**config.mk**
```make
export PLATFORM = ihp-sg13g2
export DESIGN_NAME = wb_imem_loader
export DESIGN_NICKNAME = d
export VERILOG_FILES = /design/src/rtl/wb_imem_loader.sv
export SDC_FILE = /design/constraint.sdc
export NUM_CORES = 1
export LEC_CHECK = 0
export BUFFER_PORTS_ARGS = -buffer_cell sg13g2_buf_2
export CAP_MARGIN = 0
export CORE_MARGIN = 22
export CORE_UTILIZATION = 62
export DETAILED_ROUTE_END_ITERATION = 8
export PLACE_DENSITY = 0.86
export SLEW_MARGIN = 20
export SYNTH_ARGS = -nofsm -noshare
export SYNTH_HDL_FRONTEND = slang
export SYNTH_HIERARCHICAL = 1
export SYNTH_SLANG_ARGS = --single-unit
```
**constraint.sdc**
```tcl
create_clock -name wb_clk_i -period 3.4 [get_ports wb_clk_i]
set_input_delay 0.68 -clock wb_clk_i [delete_from_list [all_inputs] [get_ports wb_clk_i]]
set_output_delay 0.68 -clock wb_clk_i [all_outputs]
set_load 0.01 [all_outputs]
```
**src/rtl/wb_imem_loader.sv**
```systemverilog
// rtl/wb_imem_loader.sv - Wishbone classic initiator that streams an image into instruction memory
//
// wb_imem_fifo: 4-entry word FIFO with flush.
//   wb_clk_i, wb_rst_i : clock, async active-high reset
//   flush              : drop all entries
//   push, push_data    : write one word
//   pop, head          : read one word / current head word
//   empty, count_n     : empty flag, occupancy after this edge
//
// wb_imem_loader: top.
//   wb_clk_i, wb_rst_i            : clock, async active-high reset
//   start, word_count             : begin a load of word_count words (0..256)
//   in_valid, in_data, in_ready   : image word stream
//   wbm_cyc_o .. wbm_ack_i        : Wishbone classic initiator port (writes only)
//   busy, done, error, core_hold  : load status; core_hold keeps the core in reset

module wb_imem_fifo #(
  parameter int DW = 32
) (
  input  logic          wb_clk_i,
  input  logic          wb_rst_i,
  input  logic          flush,
  input  logic          push,
  input  logic [DW-1:0] push_data,
  input  logic          pop,
  output logic [DW-1:0] head,
  output logic          empty,
  output logic [2:0]    count_n
);

  logic [DW-1:0] mem [4];
  logic [1:0]    wr_ptr;
  logic [1:0]    rd_ptr;
  logic [2:0]    count;
  logic          push_ok;
  logic          pop_ok;

  assign pop_ok  = pop && (count != 3'd0);
  // A full FIFO still takes a word when the same edge pops one.
  assign push_ok = push && ((count != 3'd4) || pop_ok);
  assign empty   = (count == 3'd0);
  assign head    = mem[rd_ptr];

  always_comb begin
    count_n = count;
    if (flush) begin
      count_n = 3'd0;
    end else if (push_ok && !pop_ok) begin
      count_n = count + 3'd1;
    end else if (pop_ok && !push_ok) begin
      count_n = count - 3'd1;
    end
  end

  always_ff @(posedge wb_clk_i or posedge wb_rst_i) begin
    if (wb_rst_i) begin
      wr_ptr <= 2'd0;
      rd_ptr <= 2'd0;
      count  <= 3'd0;
    end else begin
      count <= count_n;
      if (flush) begin
        wr_ptr <= 2'd0;
        rd_ptr <= 2'd0;
      end else begin
        if (push_ok) wr_ptr <= wr_ptr + 2'd1;
        if (pop_ok)  rd_ptr <= rd_ptr + 2'd1;
      end
    end
  end

  always_ff @(posedge wb_clk_i) begin
    if (push_ok && !flush) mem[wr_ptr] <= push_data;
  end

endmodule

module wb_imem_loader #(
  parameter logic [31:0] BASE_ADDRESS = 32'h3000_0000,
  parameter logic [31:0] ADDR_STEP    = 32'd1,
  parameter logic [3:0]  SEL          = 4'b1111,
  parameter int          TIMEOUT      = 16
) (
  input  logic        wb_clk_i,
  input  logic        wb_rst_i,
  input  logic        start,
  input  logic [8:0]  word_count,
  input  logic        in_valid,
  input  logic [31:0] in_data,
  output logic        in_ready,
  output logic        wbm_cyc_o,
  output logic        wbm_stb_o,
  output logic        wbm_we_o,
  output logic [3:0]  wbm_sel_o,
  output logic [31:0] wbm_adr_o,
  output logic [31:0] wbm_dat_o,
  input  logic        wbm_ack_i,
  output logic        busy,
  output logic        done,
  output logic        error,
  output logic        core_hold
);

  localparam int            TW       = $clog2(TIMEOUT);
  localparam logic [TW-1:0] TMO_LAST = TW'(TIMEOUT - 1);

  typedef enum logic [2:0] {
    S_IDLE,
    S_FETCH,
    S_WR_WAIT,
    S_DONE,
    S_ERROR
  } state_t;

  state_t        state;
  state_t        state_n;
  logic [8:0]    remain;
  logic [TW-1:0] tcnt;
  logic [31:0]   fifo_head;
  logic          fifo_empty;
  logic [2:0]    fifo_count_n;
  logic          push;
  logic          pop;
  logic          load;
  logic          zero_start;
  logic          ack_take;
  logic          tmo;
  logic          last_word;

  assign push      = in_valid && in_ready;
  assign last_word = (remain == 9'd1);
  assign core_hold = busy;

  wb_imem_fifo #(.DW(32)) u_fifo (
    .wb_clk_i  (wb_clk_i),
    .wb_rst_i  (wb_rst_i),
    .flush     (tmo),
    .push      (push),
    .push_data (in_data),
    .pop       (pop),
    .head      (fifo_head),
    .empty     (fifo_empty),
    .count_n   (fifo_count_n)
  );

  always_ff @(posedge wb_clk_i or posedge wb_rst_i) begin
    if (wb_rst_i) state <= S_IDLE;
    else          state <= state_n;
  end

  always_comb begin
    state_n    = state;
    load       = 1'b0;
    zero_start = 1'b0;
    pop        = 1'b0;
    ack_take   = 1'b0;
    tmo        = 1'b0;
    case (state)
      S_IDLE, S_DONE, S_ERROR: begin
        if (start) begin
          if (word_count == 9'd0) begin
            zero_start = 1'b1;
            state_n    = S_DONE;
          end else begin
            load    = 1'b1;
            state_n = S_FETCH;
          end
        end
      end
      S_FETCH: begin
        if (!fifo_empty) begin
          pop     = 1'b1;
          state_n = S_WR_WAIT;
        end
      end
      S_WR_WAIT: begin
        // An ack on the last timeout cycle still completes the write.
        if (wbm_ack_i) begin
          ack_take = 1'b1;
          state_n  = last_word ? S_DONE : S_FETCH;
        end else if (tcnt == TMO_LAST) begin
          tmo     = 1'b1;
          state_n = S_ERROR;
        end
      end
      default: state_n = S_IDLE;
    endcase
  end

  always_ff @(posedge wb_clk_i or posedge wb_rst_i) begin
    if (wb_rst_i) begin
      wbm_cyc_o <= 1'b0;
      wbm_stb_o <= 1'b0;
      wbm_we_o  <= 1'b0;
      wbm_sel_o <= 4'b0000;
      wbm_adr_o <= BASE_ADDRESS;
      wbm_dat_o <= 32'd0;
      remain    <= 9'd0;
      tcnt      <= '0;
      busy      <= 1'b0;
      done      <= 1'b0;
      error     <= 1'b0;
      in_ready  <= 1'b1;
    end else begin
      if (pop) begin
        wbm_cyc_o <= 1'b1;
        wbm_stb_o <= 1'b1;
        wbm_we_o  <= 1'b1;
        wbm_sel_o <= SEL;
        wbm_dat_o <= fifo_head;
      end else if (ack_take || tmo) begin
        wbm_cyc_o <= 1'b0;
        wbm_stb_o <= 1'b0;
        wbm_we_o  <= 1'b0;
        wbm_sel_o <= 4'b0000;
      end

      if (load)          wbm_adr_o <= BASE_ADDRESS;
      else if (ack_take) wbm_adr_o <= wbm_adr_o + ADDR_STEP;

      if (load)          remain <= word_count;
      else if (ack_take) remain <= remain - 9'd1;

      if (pop)                       tcnt <= '0;
      else if (state == S_WR_WAIT)   tcnt <= tcnt + 1'b1;

      if (tmo)       error <= 1'b1;
      else if (load) error <= 1'b0;

      done     <= zero_start || (ack_take && last_word);
      busy     <= (state_n == S_FETCH) || (state_n == S_WR_WAIT);
      in_ready <= (state_n != S_ERROR) && (fifo_count_n != 3'd4);
    end
  end

endmodule

```
**ihp-sg13g2_excerpts/config.mk**
```make
# Excerpt of ihp-sg13g2/config.mk
# A value set with ?= is a default, which the design's own settings replace.
export DONT_USE_CELLS += \
sg13g2_lgcp_1 \
sg13g2_sighold \
sg13g2_slgcp_1 \
sg13g2_dfrbp_2
export CORE_MARGIN ?= 17.5
export PLACE_DENSITY ?= 0.65
export MIN_ROUTING_LAYER    ?= Metal2
export MAX_ROUTING_LAYER    ?= Metal5
```
**ihp-sg13g2_excerpts/tech.lef**
```lef
# Excerpt of ihp-sg13g2/lef/sg13g2_tech.lef
LAYER Metal2
  TYPE ROUTING ;
  DIRECTION VERTICAL ;
  PITCH 0.48 ;
  WIDTH 0.20 ;
END Metal2
LAYER Metal3
  TYPE ROUTING ;
  DIRECTION HORIZONTAL ;
  PITCH 0.42 ;
  WIDTH 0.20 ;
END Metal3
LAYER Metal4
  TYPE ROUTING ;
  DIRECTION VERTICAL ;
  PITCH 0.48 ;
  WIDTH 0.20 ;
END Metal4
LAYER Metal5
  TYPE ROUTING ;
  DIRECTION HORIZONTAL ;
  PITCH 0.42 ;
  WIDTH 0.20 ;
END Metal5
# Excerpt of ihp-sg13g2/lef/sg13g2_stdcell.lef
SITE CoreSite
  CLASS CORE ;
  SIZE 0.48 BY 3.78 ;
END CoreSite
```
**ihp-sg13g2_excerpts/setRC.tcl**
```tcl
# Excerpt of ihp-sg13g2/setRC.tcl
# Resistance in kohm and capacitance in pF, per um of wire. Final timing uses extracted values instead.
set_layer_rc -layer Metal2 -resistance 2.53519E-03 -capacitance 1.69121E-04
set_layer_rc -layer Metal3 -resistance 1.54329E-03 -capacitance 1.82832E-04
set_layer_rc -layer Metal4 -resistance 6.31424E-04 -capacitance 1.66454E-04
set_layer_rc -layer Metal5 -resistance 6.84051E-04 -capacitance 8.57431E-05
set_wire_rc -signal -resistance 2.07259E-03 -capacitance 1.73072E-04
set_wire_rc -clock -resistance 2.48603E-03 -capacitance 1.44812E-04
```
**ihp-sg13g2_excerpts/cells.lib**
```liberty
/* Parts of the Liberty data used for synthesis and timing (excerpt, values as in the source). It
   holds, for a selection of cell families, the type with the most total area after synthesis. Some
   cells of the worst setup path after layout are included. Delay tables are given for some arcs of
   that path. Where several tables fit an arc's edges, the slowest sets its delay; tables that set
   no delay on this path are left out. Further tables are examples, with their first few index
   points only. Other cells, attributes and tables are omitted. */
/* ihp-sg13g2/lib/sg13g2_stdcell_typ_1p20V_25C.lib */
library (sg13g2_stdcell_typ_1p20V_25C) {
  delay_model : table_lookup;
  capacitive_load_unit (1,pf);
  leakage_power_unit : "1pW";
  time_unit : "1ns";
  voltage_unit : "1V";
  nom_temperature : 25;
  nom_voltage : 1.2;
  operating_conditions (sg13g2_stdcell_typ_1p20V_25C) {
    process : 1;
    temperature : 25;
    voltage : 1.2;
  }
  lu_table_template (TIMING_DELAY_7x7ds1) {
    variable_1 : input_net_transition;
    variable_2 : total_output_net_capacitance;
  }
  power_lut_template (passive_POWER_7x1ds1) {
    variable_1 : input_transition_time;
  }
  cell (sg13g2_dfrbpq_1) {
    area : 48.9888;
    cell_leakage_power : 510.516;
    pin (Q) {
      direction : "output";
      function : "IQ";
    }
    pin (CLK) {
      direction : "input";
      capacitance : 0.00276968;
      rise_capacitance : 0.00296935;
      fall_capacitance : 0.00253673;
      internal_power () {
        rise_power (passive_POWER_7x1ds1) {
          index_1 ("0.0186, 0.0966");
          values ( \
            "0.0110468, 0.0106605" \
          );
        }
      }
    }
    pin (D) {
      direction : "input";
      capacitance : 0.00141962;
      rise_capacitance : 0.00140953;
      fall_capacitance : 0.00142972;
    }
    pin (RESET_B) {
      direction : "input";
      capacitance : 0.00508666;
      rise_capacitance : 0.00509659;
      fall_capacitance : 0.00507838;
    }
    ff (IQ,IQN) {
      clear : "RESET_B'";
      clocked_on : "CLK";
      next_state : "D";
    }
  }
  cell (sg13g2_mux2_1) {
    area : 18.144;
    cell_leakage_power : 246.339;
    pin (X) {
      direction : "output";
      function : "(!S*A0)+(S*A1)";
      timing () {
        related_pin : "S";
        timing_sense : negative_unate;
        timing_type : combinational;
        when : "(A0 * !A1)";
        cell_fall (TIMING_DELAY_7x7ds1) {
          index_1 ("0.0186, 0.0966, 0.174, 0.3294, 0.6408, 1.263, 2.5074");
          index_2 ("0.001, 0.0234, 0.039, 0.0648, 0.108, 0.18, 0.3");
          values ( \
            "0.138607, 0.204684, 0.240811, 0.299048, 0.395457, 0.555442, 0.821987", \
            "0.171992, 0.237997, 0.274246, 0.332492, 0.428918, 0.58914, 0.855724", \
            "0.193266, 0.259153, 0.295551, 0.353757, 0.450214, 0.610351, 0.876965", \
            "0.223782, 0.289763, 0.326061, 0.384371, 0.480781, 0.640974, 0.90745", \
            "0.268417, 0.334422, 0.370815, 0.429111, 0.525507, 0.685743, 0.952196", \
            "0.330238, 0.396961, 0.433315, 0.491585, 0.588106, 0.748273, 1.01484", \
            "0.412935, 0.481315, 0.517845, 0.576458, 0.672935, 0.833431, 1.0999" \
          );
        }
      }
    }
    pin (A0) {
      direction : "input";
      capacitance : 0.00278055;
      rise_capacitance : 0.00282301;
      fall_capacitance : 0.00273808;
    }
    pin (A1) {
      direction : "input";
      capacitance : 0.00288461;
      rise_capacitance : 0.0029269;
      fall_capacitance : 0.00284232;
    }
    pin (S) {
      direction : "input";
      capacitance : 0.00505031;
      rise_capacitance : 0.00509659;
      fall_capacitance : 0.00500403;
    }
  }
  cell (sg13g2_nor2_1) {
    area : 7.2576;
    cell_leakage_power : 82.9235;
    pin (Y) {
      direction : "output";
      function : "!(A+B)";
    }
    pin (A) {
      direction : "input";
      capacitance : 0.00304068;
      rise_capacitance : 0.00301218;
      fall_capacitance : 0.00306918;
    }
    pin (B) {
      direction : "input";
      capacitance : 0.00291906;
      rise_capacitance : 0.00299277;
      fall_capacitance : 0.00284534;
    }
  }
  cell (sg13g2_nor2b_1) {
    area : 9.072;
    pin (Y) {
      direction : "output";
      function : "!(A+!B_N)";
      timing () {
        related_pin : "B_N";
        timing_sense : positive_unate;
        timing_type : combinational;
        cell_fall (TIMING_DELAY_7x7ds1) {
          index_1 ("0.0186, 0.0966, 0.174, 0.3294, 0.6408, 1.263, 2.5074");
          index_2 ("0.001, 0.0234, 0.039, 0.0648, 0.108, 0.18, 0.3");
          values ( \
            "0.0589287, 0.112919, 0.147915, 0.205441, 0.3015, 0.46138, 0.72774", \
            "0.0923238, 0.147495, 0.182569, 0.240117, 0.336242, 0.49602, 0.762228", \
            "0.113054, 0.169206, 0.204346, 0.261917, 0.358008, 0.517771, 0.78403", \
            "0.141796, 0.200574, 0.23575, 0.293502, 0.38953, 0.549345, 0.81555", \
            "0.180153, 0.243676, 0.279303, 0.336598, 0.432651, 0.592597, 0.858562", \
            "0.227179, 0.300972, 0.337455, 0.394904, 0.490573, 0.650177, 0.915576", \
            "0.280666, 0.371576, 0.412031, 0.471462, 0.567971, 0.728887, 0.994759" \
          );
        }
      }
    }
    pin (A) {
      direction : "input";
      capacitance : 0.00292348;
      rise_capacitance : 0.00299738;
      fall_capacitance : 0.00284958;
    }
    pin (B_N) {
      direction : "input";
      capacitance : 0.00226593;
      rise_capacitance : 0.00229613;
      fall_capacitance : 0.00223574;
    }
  }
  cell (sg13g2_o21ai_1) {
    area : 9.072;
    cell_leakage_power : 126.64;
    pin (Y) {
      direction : "output";
      function : "!((A1+A2)*B1)";
    }
    pin (A1) {
      direction : "input";
      capacitance : 0.00337155;
      rise_capacitance : 0.00346418;
      fall_capacitance : 0.00327892;
    }
    pin (A2) {
      direction : "input";
      capacitance : 0.0033406;
      rise_capacitance : 0.00352754;
      fall_capacitance : 0.00315366;
    }
    pin (B1) {
      direction : "input";
      capacitance : 0.00320963;
      rise_capacitance : 0.00329962;
      fall_capacitance : 0.00311964;
    }
  }
  cell (sg13g2_xor2_1) {
    area : 14.5152;
    cell_leakage_power : 184.817;
    pin (X) {
      direction : "output";
      function : "(A^B)";
    }
    pin (A) {
      direction : "input";
      capacitance : 0.00574527;
      rise_capacitance : 0.00581365;
      fall_capacitance : 0.00567688;
    }
    pin (B) {
      direction : "input";
      capacitance : 0.00513561;
      rise_capacitance : 0.00521677;
      fall_capacitance : 0.00505445;
    }
  }
}
```
Word-level counts from Yosys, hierarchy flattened
Memories as Yosys holds them, arrays and structs flattened. A register that Yosys moved wholly into a read port is not among the register bits.
Index checks and enable logic that the tools add are counted.

word-level totals
  bits in registers = 64
  bits in writable memories = 128
  input bits = 46
  output and inout port bits = 76
  memories = 1

memories
  name        depth  width  read ports  clocked after Yosys merged registers in  write ports  RTL line  source
  u_fifo.mem  4      32     1           1                                        1            31        logic [DW-1:0] mem [4];

cells by class
  add/subtract/negate cells = 7
  equality and inequality tests = 11
  multiplexer cells = 41
  reductions and logical operators = 26

operators by type and width
  operator               number
  $mux 32                2
  $add 32x1->32 const B  1
  $mux 3                 7
  $mux 1                 19
  $mux 9                 2
  $mux 4                 4
  $mux 2                 6
  $reduce_bool 2->1      6
  $eq 3x2->1 const B     3
  $eq 9x1->1 const B     1
  $logic_not 9->1        1
  $ne 3x3->1 const B     3
  $pmux 3 s3             1
  $sub 9x1->9 const B    1
  $logic_and 1x1->1      8
  $eq 3x1->1 const B     2
  $logic_not 3->1        2
  $add 2x1->2 const B    2
  $add 4x1->4 const B    1
  $eq 4x4->1 const B     1
  $logic_or 1x1->1       4
  $add 3x1->3 const B    1
  $eq 3x3->1 const B     1
  $logic_not 1->1        3
  3 further kinds        3

Depth between registers and ports, before layout
  depth after elaboration = 13
  mapped depth = 14
  gate-level depth less buffers = 10

Hierarchy
The synthesis kept the hierarchy.

modules (own cells, without submodules)
  module          times used  cells each  area each (sq um)  seq. area each (sq um)
  wb_imem_fifo    1           368         11029.7            6613.5
  wb_imem_loader  1           376         7317.1             4164.0

Least setup slack after synthesis
OpenSTA, ideal clock, no wires.

  path type = register -> register
  start = register u_fifo.count[1]
  end = memory u_fifo.mem[0][10]
  arrival time = 1.773 ns
  path slack = 1.506 ns
  cell stages (with the launch flop) = 13
  period minus slack after synthesis = 1.894 ns
  cell sequence = dfrbpq_1 -> buf_16 -> nor3_1 -> nor3_1 -> nor2b_1 -> buf_4 -> buf_4 -> buf_8 -> nand2b_1 -> o21ai_1 -> nor4_2 -> buf_8 -> mux2_1

between the ends
  longest elaborated chain between the ends = 9

RTL lines
  item                          RTL line  source
  start: declaration            34        logic [2:0] count;
  start signal: assignment      61        count <= count_n;
  $logic_not 3->1               41        assign empty = (count == 3'd0);
  named net fifo_empty          120       logic fifo_empty;
  $mux 1                        171       if (!fifo_empty) begin
  $mux 1                        158       case (state)
  named net pop                 123       logic pop;
  $logic_and 1x1->1             38        assign pop_ok = pop && (count != 3'd0);
  $logic_or 1x1->1              40        assign push_ok = push && ((count != 3'd4) || pop_ok);
  $logic_and 1x1->1             40
  $logic_and 1x1->1             73        if (push_ok && !flush) mem[wr_ptr] <= push_data;
  $mux 1                        73
  $mux 1 (not written as such)  73
  end: declaration              31

The timed path passes the listed nets, and every way through them passes these cells.

Worst setup path in the final report
  start = register u_fifo.count[1]
  end = memory u_fifo.mem[1][19]

between the ends
  longest elaborated chain between the ends = 9

RTL lines
  item                          RTL line
  $logic_not 3->1               41
  named net fifo_empty          120
  $mux 1                        171
  $mux 1                        158
  $logic_and 1x1->1             38
  $logic_or 1x1->1              40
  $logic_and 1x1->1             40
  $logic_and 1x1->1             73
  $mux 1                        73
  $mux 1 (not written as such)  73

The timed path passes the listed nets, and every way through them passes these cells.

The excerpt's cells in the synthesized netlist
cells by type
  cell type                      number  total area (sq um)
  dfrbpq_1                       220     10777.5
  mux2_1                         160     2903.0
  nor2_1                         41      297.6
  xor2_1                         19      275.8
  o21ai_1                        24      217.7
  nor2b_1                        9       81.6
  types not in the excerpt (35)  271     3793.5
  all cells                      744     18346.8

Slew, load and delay along the final worst setup path
With extracted wires. A load is pins plus wire; the timer also models wire resistance, so a delay can differ from the table's value at that load.

launch
  path type = register -> register
  clock arrival at the launching flip-flop = 0.2968 ns

arcs
  cell type  pins      transitions   input wire delay (ns)  slew at the input (ns)  fanout  load (pF)  cell delay (ns)  arrival at the output (ns)
  dfrbpq_1   CLK to Q  rise to fall  0.0000                 0.0257                  8       0.0376     0.2438           0.5406
  nor3_1     A to Y    fall to rise  0.0005                 0.1204                  5       0.0246     0.3199           0.8610
  nor3_1     C to Y    rise to fall  0.0005                 0.3325                  2       0.0110     0.1333           0.9948
  nor2b_1    B_N to Y  fall to fall  0.0000                 0.0974                  2       0.0063     0.1056           1.1004
  nand2b_1   A_N to Y  fall to fall  0.0000                 0.0480                  2       0.0084     0.1065           1.2069
  o21ai_1    A2 to Y   fall to rise  0.0001                 0.0730                  4       0.0196     0.2140           1.4210
  or4_2      D to X    rise to rise  0.0002                 0.2226                  5       0.0304     0.1983           1.6195
  buf_1      A to X    rise to rise  0.0006                 0.0776                  7       0.0525     0.2215           1.8417
  buf_1      A to X    rise to rise  0.0012                 0.2184                  8       0.0721     0.3140           2.1569
  mux2_1     S to X    rise to fall  0.0032                 0.2974                  1       0.0069     0.2348           2.3949

at the end point
  arrival time = 2.3949 ns
  required time = 3.5757 ns
  path slack = 1.1808 ns

==> results_tabular.tex <==
\begin{tabular}{lr}
\hline
Metric & Value \\
\hline
\multicolumn{2}{l}{\textbf{Yosys}} \\
\quad Sequential share of the synthesized area & 58.7\% \\
\quad Most used flip-flop cell after synthesis & dfrbpq\_1 \\
\quad Synthesized netlist cell count & 744 \\
\quad Register bit total from synthesis & 220 \\
\quad Post-Synthesis Cell Area & 18300 um2 \\
\quad Cell type with the largest total area after synthesis & dfrbpq\_1 \\
\quad Cell types with the largest area share after synthesis & dfrbpq\_1, mux2\_1, mux4\_1, nor2\_1, xor2\_1 \\
\quad Number of distinct standard cells referenced by the synthesized netlist & 41 \\
\quad Mean instance size in the synthesized netlist & 24.7 um2 \\
\quad Number of warnings issued by yosys & 4 \\
\quad Share of the synthesized area in the top cell type & 58.7\% \\
\multicolumn{2}{l}{\textbf{Die}} \\
\quad Die Span X & 216 um \\
\quad Chip height & 216 um \\
\quad Placeable Area & 29200 um2 \\
\quad Top Ports & 122 \\
\quad Starting density of the core & 62.8\% \\
\quad Placement Rows & 45 \\
\quad Tap cell instance count & 0 \\
\quad Die ar. & 46700 um2 \\
\multicolumn{2}{l}{\textbf{Global route}} \\
\quad Maximum number of pins on one net before global-route repair & 9 \\
\quad GR Util All Layers & 8.50\% \\
\quad Antenna violations before repair & 0 \\
\quad Global-route wire length before repair & 47600 um \\
\quad GRT overflow & 0 \\
\quad Via count of the first global-routing pass & 6851 \\
\multicolumn{2}{l}{\textbf{STA}} \\
\quad Transition at the pin with the smallest max-transition slack & 0.765 ns \\
\quad Final clock period utilization by the worst path & 65.3\% \\
\quad Hold Violations, Final & 0 \\
\quad Number of max-fanout violations in the final report & 0 \\
\quad Unrepaired setup endpoints after global routing & no \\
\quad Fin Setup TNS & 0 ns \\
\quad Minimum hold slack & 0.312 ns \\
\quad Final-report max-slew violation count & 0 \\
\quad Tightest slew margin relative to the limit & 69.5\% \\
\quad Total setup violations reported at the end of the flow & 0 \\
\quad Final worst clock skew & 0.00573 ns \\
\quad Min Clock Period, post-route & 2.22 ns \\
\quad Maximum clock rate & 0.451 GHz \\
\multicolumn{2}{l}{\textbf{Clocking}} \\
\quad Number of buffers inserted to repair setup after CTS & 0 \\
\quad CTS tree & done \\
\quad CTS Root Buffer Type & buf\_8 \\
\quad Clock latency at the later pin of the worst-skew pair & 0.30 ns \\
\quad CTS hold repair buffers & 0 \\
\quad Number of instances resized during post-cts repair & 0 \\
\quad Clock tree sinks & 220 \\
\quad Clock slew at the register clock pins of the worst setup and hold paths & 0.03 ns \\
\quad TritonCTS Buffers & 33 \\
\quad Clk buf depth & 3 \\
\quad H-Tree Depth & 2 \\
\multicolumn{2}{l}{\textbf{Drt}} \\
\quad DRC violation total after the first TritonRoute iteration & 287 \\
\quad Average wire per cell in the routed design & 29.1 um \\
\quad Number of iterations in the first detailed-routing pass & 4 \\
\quad DRC errors left & 0 \\
\quad Overall routed net length & 30200 um \\
\quad Detail-routed via count per cell & 6.05 \\
\quad Antenna-violating nets left & 0 \\
\quad Total via count after detailed routing & 6282 \\
\multicolumn{2}{l}{\textbf{Layout}} \\
\quad Area added between synthesis and finish & 17.7\% \\
\quad Layout cell share with drive strength beyond 1 & 17.0\% \\
\quad Antenna diode count & 0 \\
\quad Filler Cell Count & 1137 \\
\quad Share of the core filled with cells in the final layout & 73.9\% \\
\quad Post-layout nets & 1086 \\
\quad Final cell count without fillers & 1039 \\
\multicolumn{2}{l}{\textbf{Power}} \\
\quad Worst VDD drop & 0.00331 V \\
\quad Fraction of power consumed by the clock network & 20.0\% \\
\quad Overall power of the completed layout & 10000 uW \\
\quad Sw frac & 21.4\% \\
\quad Logic gate share of total power & 25.2\% \\
\quad Total power per unit cell area & 464 nW/um2 \\
\quad Internal power consumption & 7870 uW \\
\quad P\_sw & 2140 uW \\
\quad Seq pwr share & 54.8\% \\
\quad Leakage & 0.647 uW \\
\multicolumn{2}{l}{\textbf{Place}} \\
\quad Half-perimeter wire length of the detailed placement result & 23100 um \\
\quad RePlAce Congestion & 0.536 \\
\quad Buffers on Ports & 121 \\
\quad Placed cell count & 1005 \\
\multicolumn{2}{l}{\textbf{Critical path}} \\
\quad Critical path data required time & 3.58 ns \\
\quad Worst-path fanout max & 8 \\
\quad Cells along the critical path & nor3\_1 -> nor3\_1 -> nor2b\_1 -> nand2b\_1 -> o21ai\_1 -> or4\_2 -> buf\_1 -> buf\_1 -> mux2\_1 \\
\quad Endpoint arrival time on the critical path & 2.39 ns \\
\quad Setup CP Type & reg -> reg \\
\quad Type of destination of the critical path & flip-flop \\
\quad Max stage delay cell, worst path & nor3\_1 \\
\quad Maximum cell stage delay along the critical path & 0.32 ns \\
\quad Startpoint kind of the worst setup timing path & flip-flop \\
\multicolumn{2}{l}{\textbf{Job}} \\
\quad Max-Cap Viols & 0 \\
\multicolumn{2}{l}{\textbf{Min path}} \\
\quad Class of the tightest hold or removal check & reg -> reg \\
\multicolumn{2}{l}{\textbf{Status}} \\
\quad Run status & complete, no violations \\
\hline
\end{tabular}
[layout make-up]
type                    count  area, um2  area share, %
tie cells                 128        929           4.30
flip-flops and latches    220      10800           49.9
clock buffers              33       1390           6.43
clock inverters             1       10.9         0.0504
repair buffers            183       1550           7.18
multi-input cells         452       6830           31.6
inverters                  22        120          0.554
[final timing paths]
| check | slack (ns) | from | end | cells after the start |
|---|---|---|---|---|
| max in group asynchronous | 1.90 | wb_rst_i | wbm_adr_o[24]$_DFFE_PP0P_ | 5 |
| hold reg to reg | 0.31 | wbm_adr_o[31]$_DFFE_PP0P_ | wbm_adr_o[31]$_DFFE_PP0P_ | 2 |
| min in group asynchronous | 0.77 | wb_rst_i | u_fifo/count[0]$_DFF_PP0_ | 2 |
| hold / removal | 0.31 | wbm_adr_o[31]$_DFFE_PP0P_ | wbm_adr_o[31]$_DFFE_PP0P_ | 2 |
| setup reg to reg | 1.18 | u_fifo/count[1]$_DFF_PP0_ | u_fifo/mem[1][19]$_DFFE_PP_ | 9 |
| setup / recovery | 1.18 | u_fifo/count[1]$_DFF_PP0_ | u_fifo/mem[1][19]$_DFFE_PP_ | 9 |
[synthesized netlist by cell type, types with 3 or more instances]
library cell	n
a22oi_1	12
or2_2	3
buf_8	8
nor3_1	9
xor2_1	19
nand3_1	21
dfrbpq_1	220
o21ai_1	24
a21oi_1	15
buf_2	15
nor2_2	5
mux4_1	32
or2_1	4
nand3b_1	5
buf_4	9
nand2_1	14
or3_1	6
a21o_1	3
nand2b_1	6
nor4_1	5
xnor2_1	13
mux2_2	3
and3_1	4
nor2b_1	9
mux2_1	160
nand4_1	16
and2_1	8
nor4_2	3
buf_1	16
inv_1	22
nor2_1	41
and4_1	3
[critical path: cells and delay by family (launching register included)]
kind / cells / cell delay, ns
and+or+nand+nor: 5 / 0.87
DFF: 1 / 0.24
buffers and inverters: 2 / 0.53
muxes: 1 / 0.23
AOI/OAI and AO/OA: 1 / 0.21
[power groups by stage]
stage	Sequential [uW]	Combinational, uW	Clock [uW]
final	5490	2520	2000
after global placement	5480	2460	0
after global routing	5580	2730	2110
after floorplan	5380	2050	0
after detailed placement	5510	2510	0
after CTS	5500	2540	2020
[routing by layer]
metal / wire, um / GRT usage [%] / up-vias / share of wire, %
Metal4: 518 / 0.0564 / 0 / 1.7
Metal1: - / - / 3346 / -
Metal5: 0 / 0 / - / 0
Metal3: 13500 / 13.6 / 91 / 45
Metal2: 16200 / 21.2 / 2845 / 54
[cells in the final DEF (no fill, tap or decap), types with 14 or more instances in the layout]
master | synthesis | final
nand2_1 | 14 | 14
dfrbpq_1 | 220 | 220
buf_1 | 16 | 60
nand3_1 | 21 | 21
tiehi | 1 | 128
o21ai_1 | 24 | 24
inv_1 | 22 | 22
nand4_1 | 16 | 16
buf_2 | 15 | 123
xor2_1 | 19 | 19
buf_16 | 1 | 28
mux2_1 | 160 | 160
mux4_1 | 32 | 32
a21oi_1 | 15 | 15
nor2_1 | 41 | 41
[registers in the layout, indices dropped and copies added (netlist names)]
name / count
wbm_sel_o: 1
state: 3
error: 1
busy: 1
u_fifo/wr_ptr: 2
u_fifo/mem: 128
u_fifo/count: 3
remain: 9
wbm_dat_o: 32
in_ready: 1
wbm_adr_o: 32
done: 1
tcnt: 4
u_fifo/rd_ptr: 2
[kinds of logic after synthesis]
kind of cell              synth area share (%)
and+or+nand+nor                           8.87
AOI/OAI and AO/OA                         3.00
DFF                                       58.7
buffers and inverters                     4.02
muxes                                     22.8
xor gates and xnor gates                  2.53
other                                   0.0396
[per-stage QoR]
| stage | instance area (um2) | setup slack [ns] |
|---|---|---|
| 6_report | 21600 | 1.18 |
| 5_1_grt | 21600 | 1.05 |
| 4_1_cts | 21600 | 1.21 |
| 3_5_place_dp | 20200 | 1.07 |
| 3_3_place_gp | 20200 | 1.11 |
| 2_1_floorplan | 19300 | 1.04 |
No activity file was read; power rests on OpenSTA's default activity.
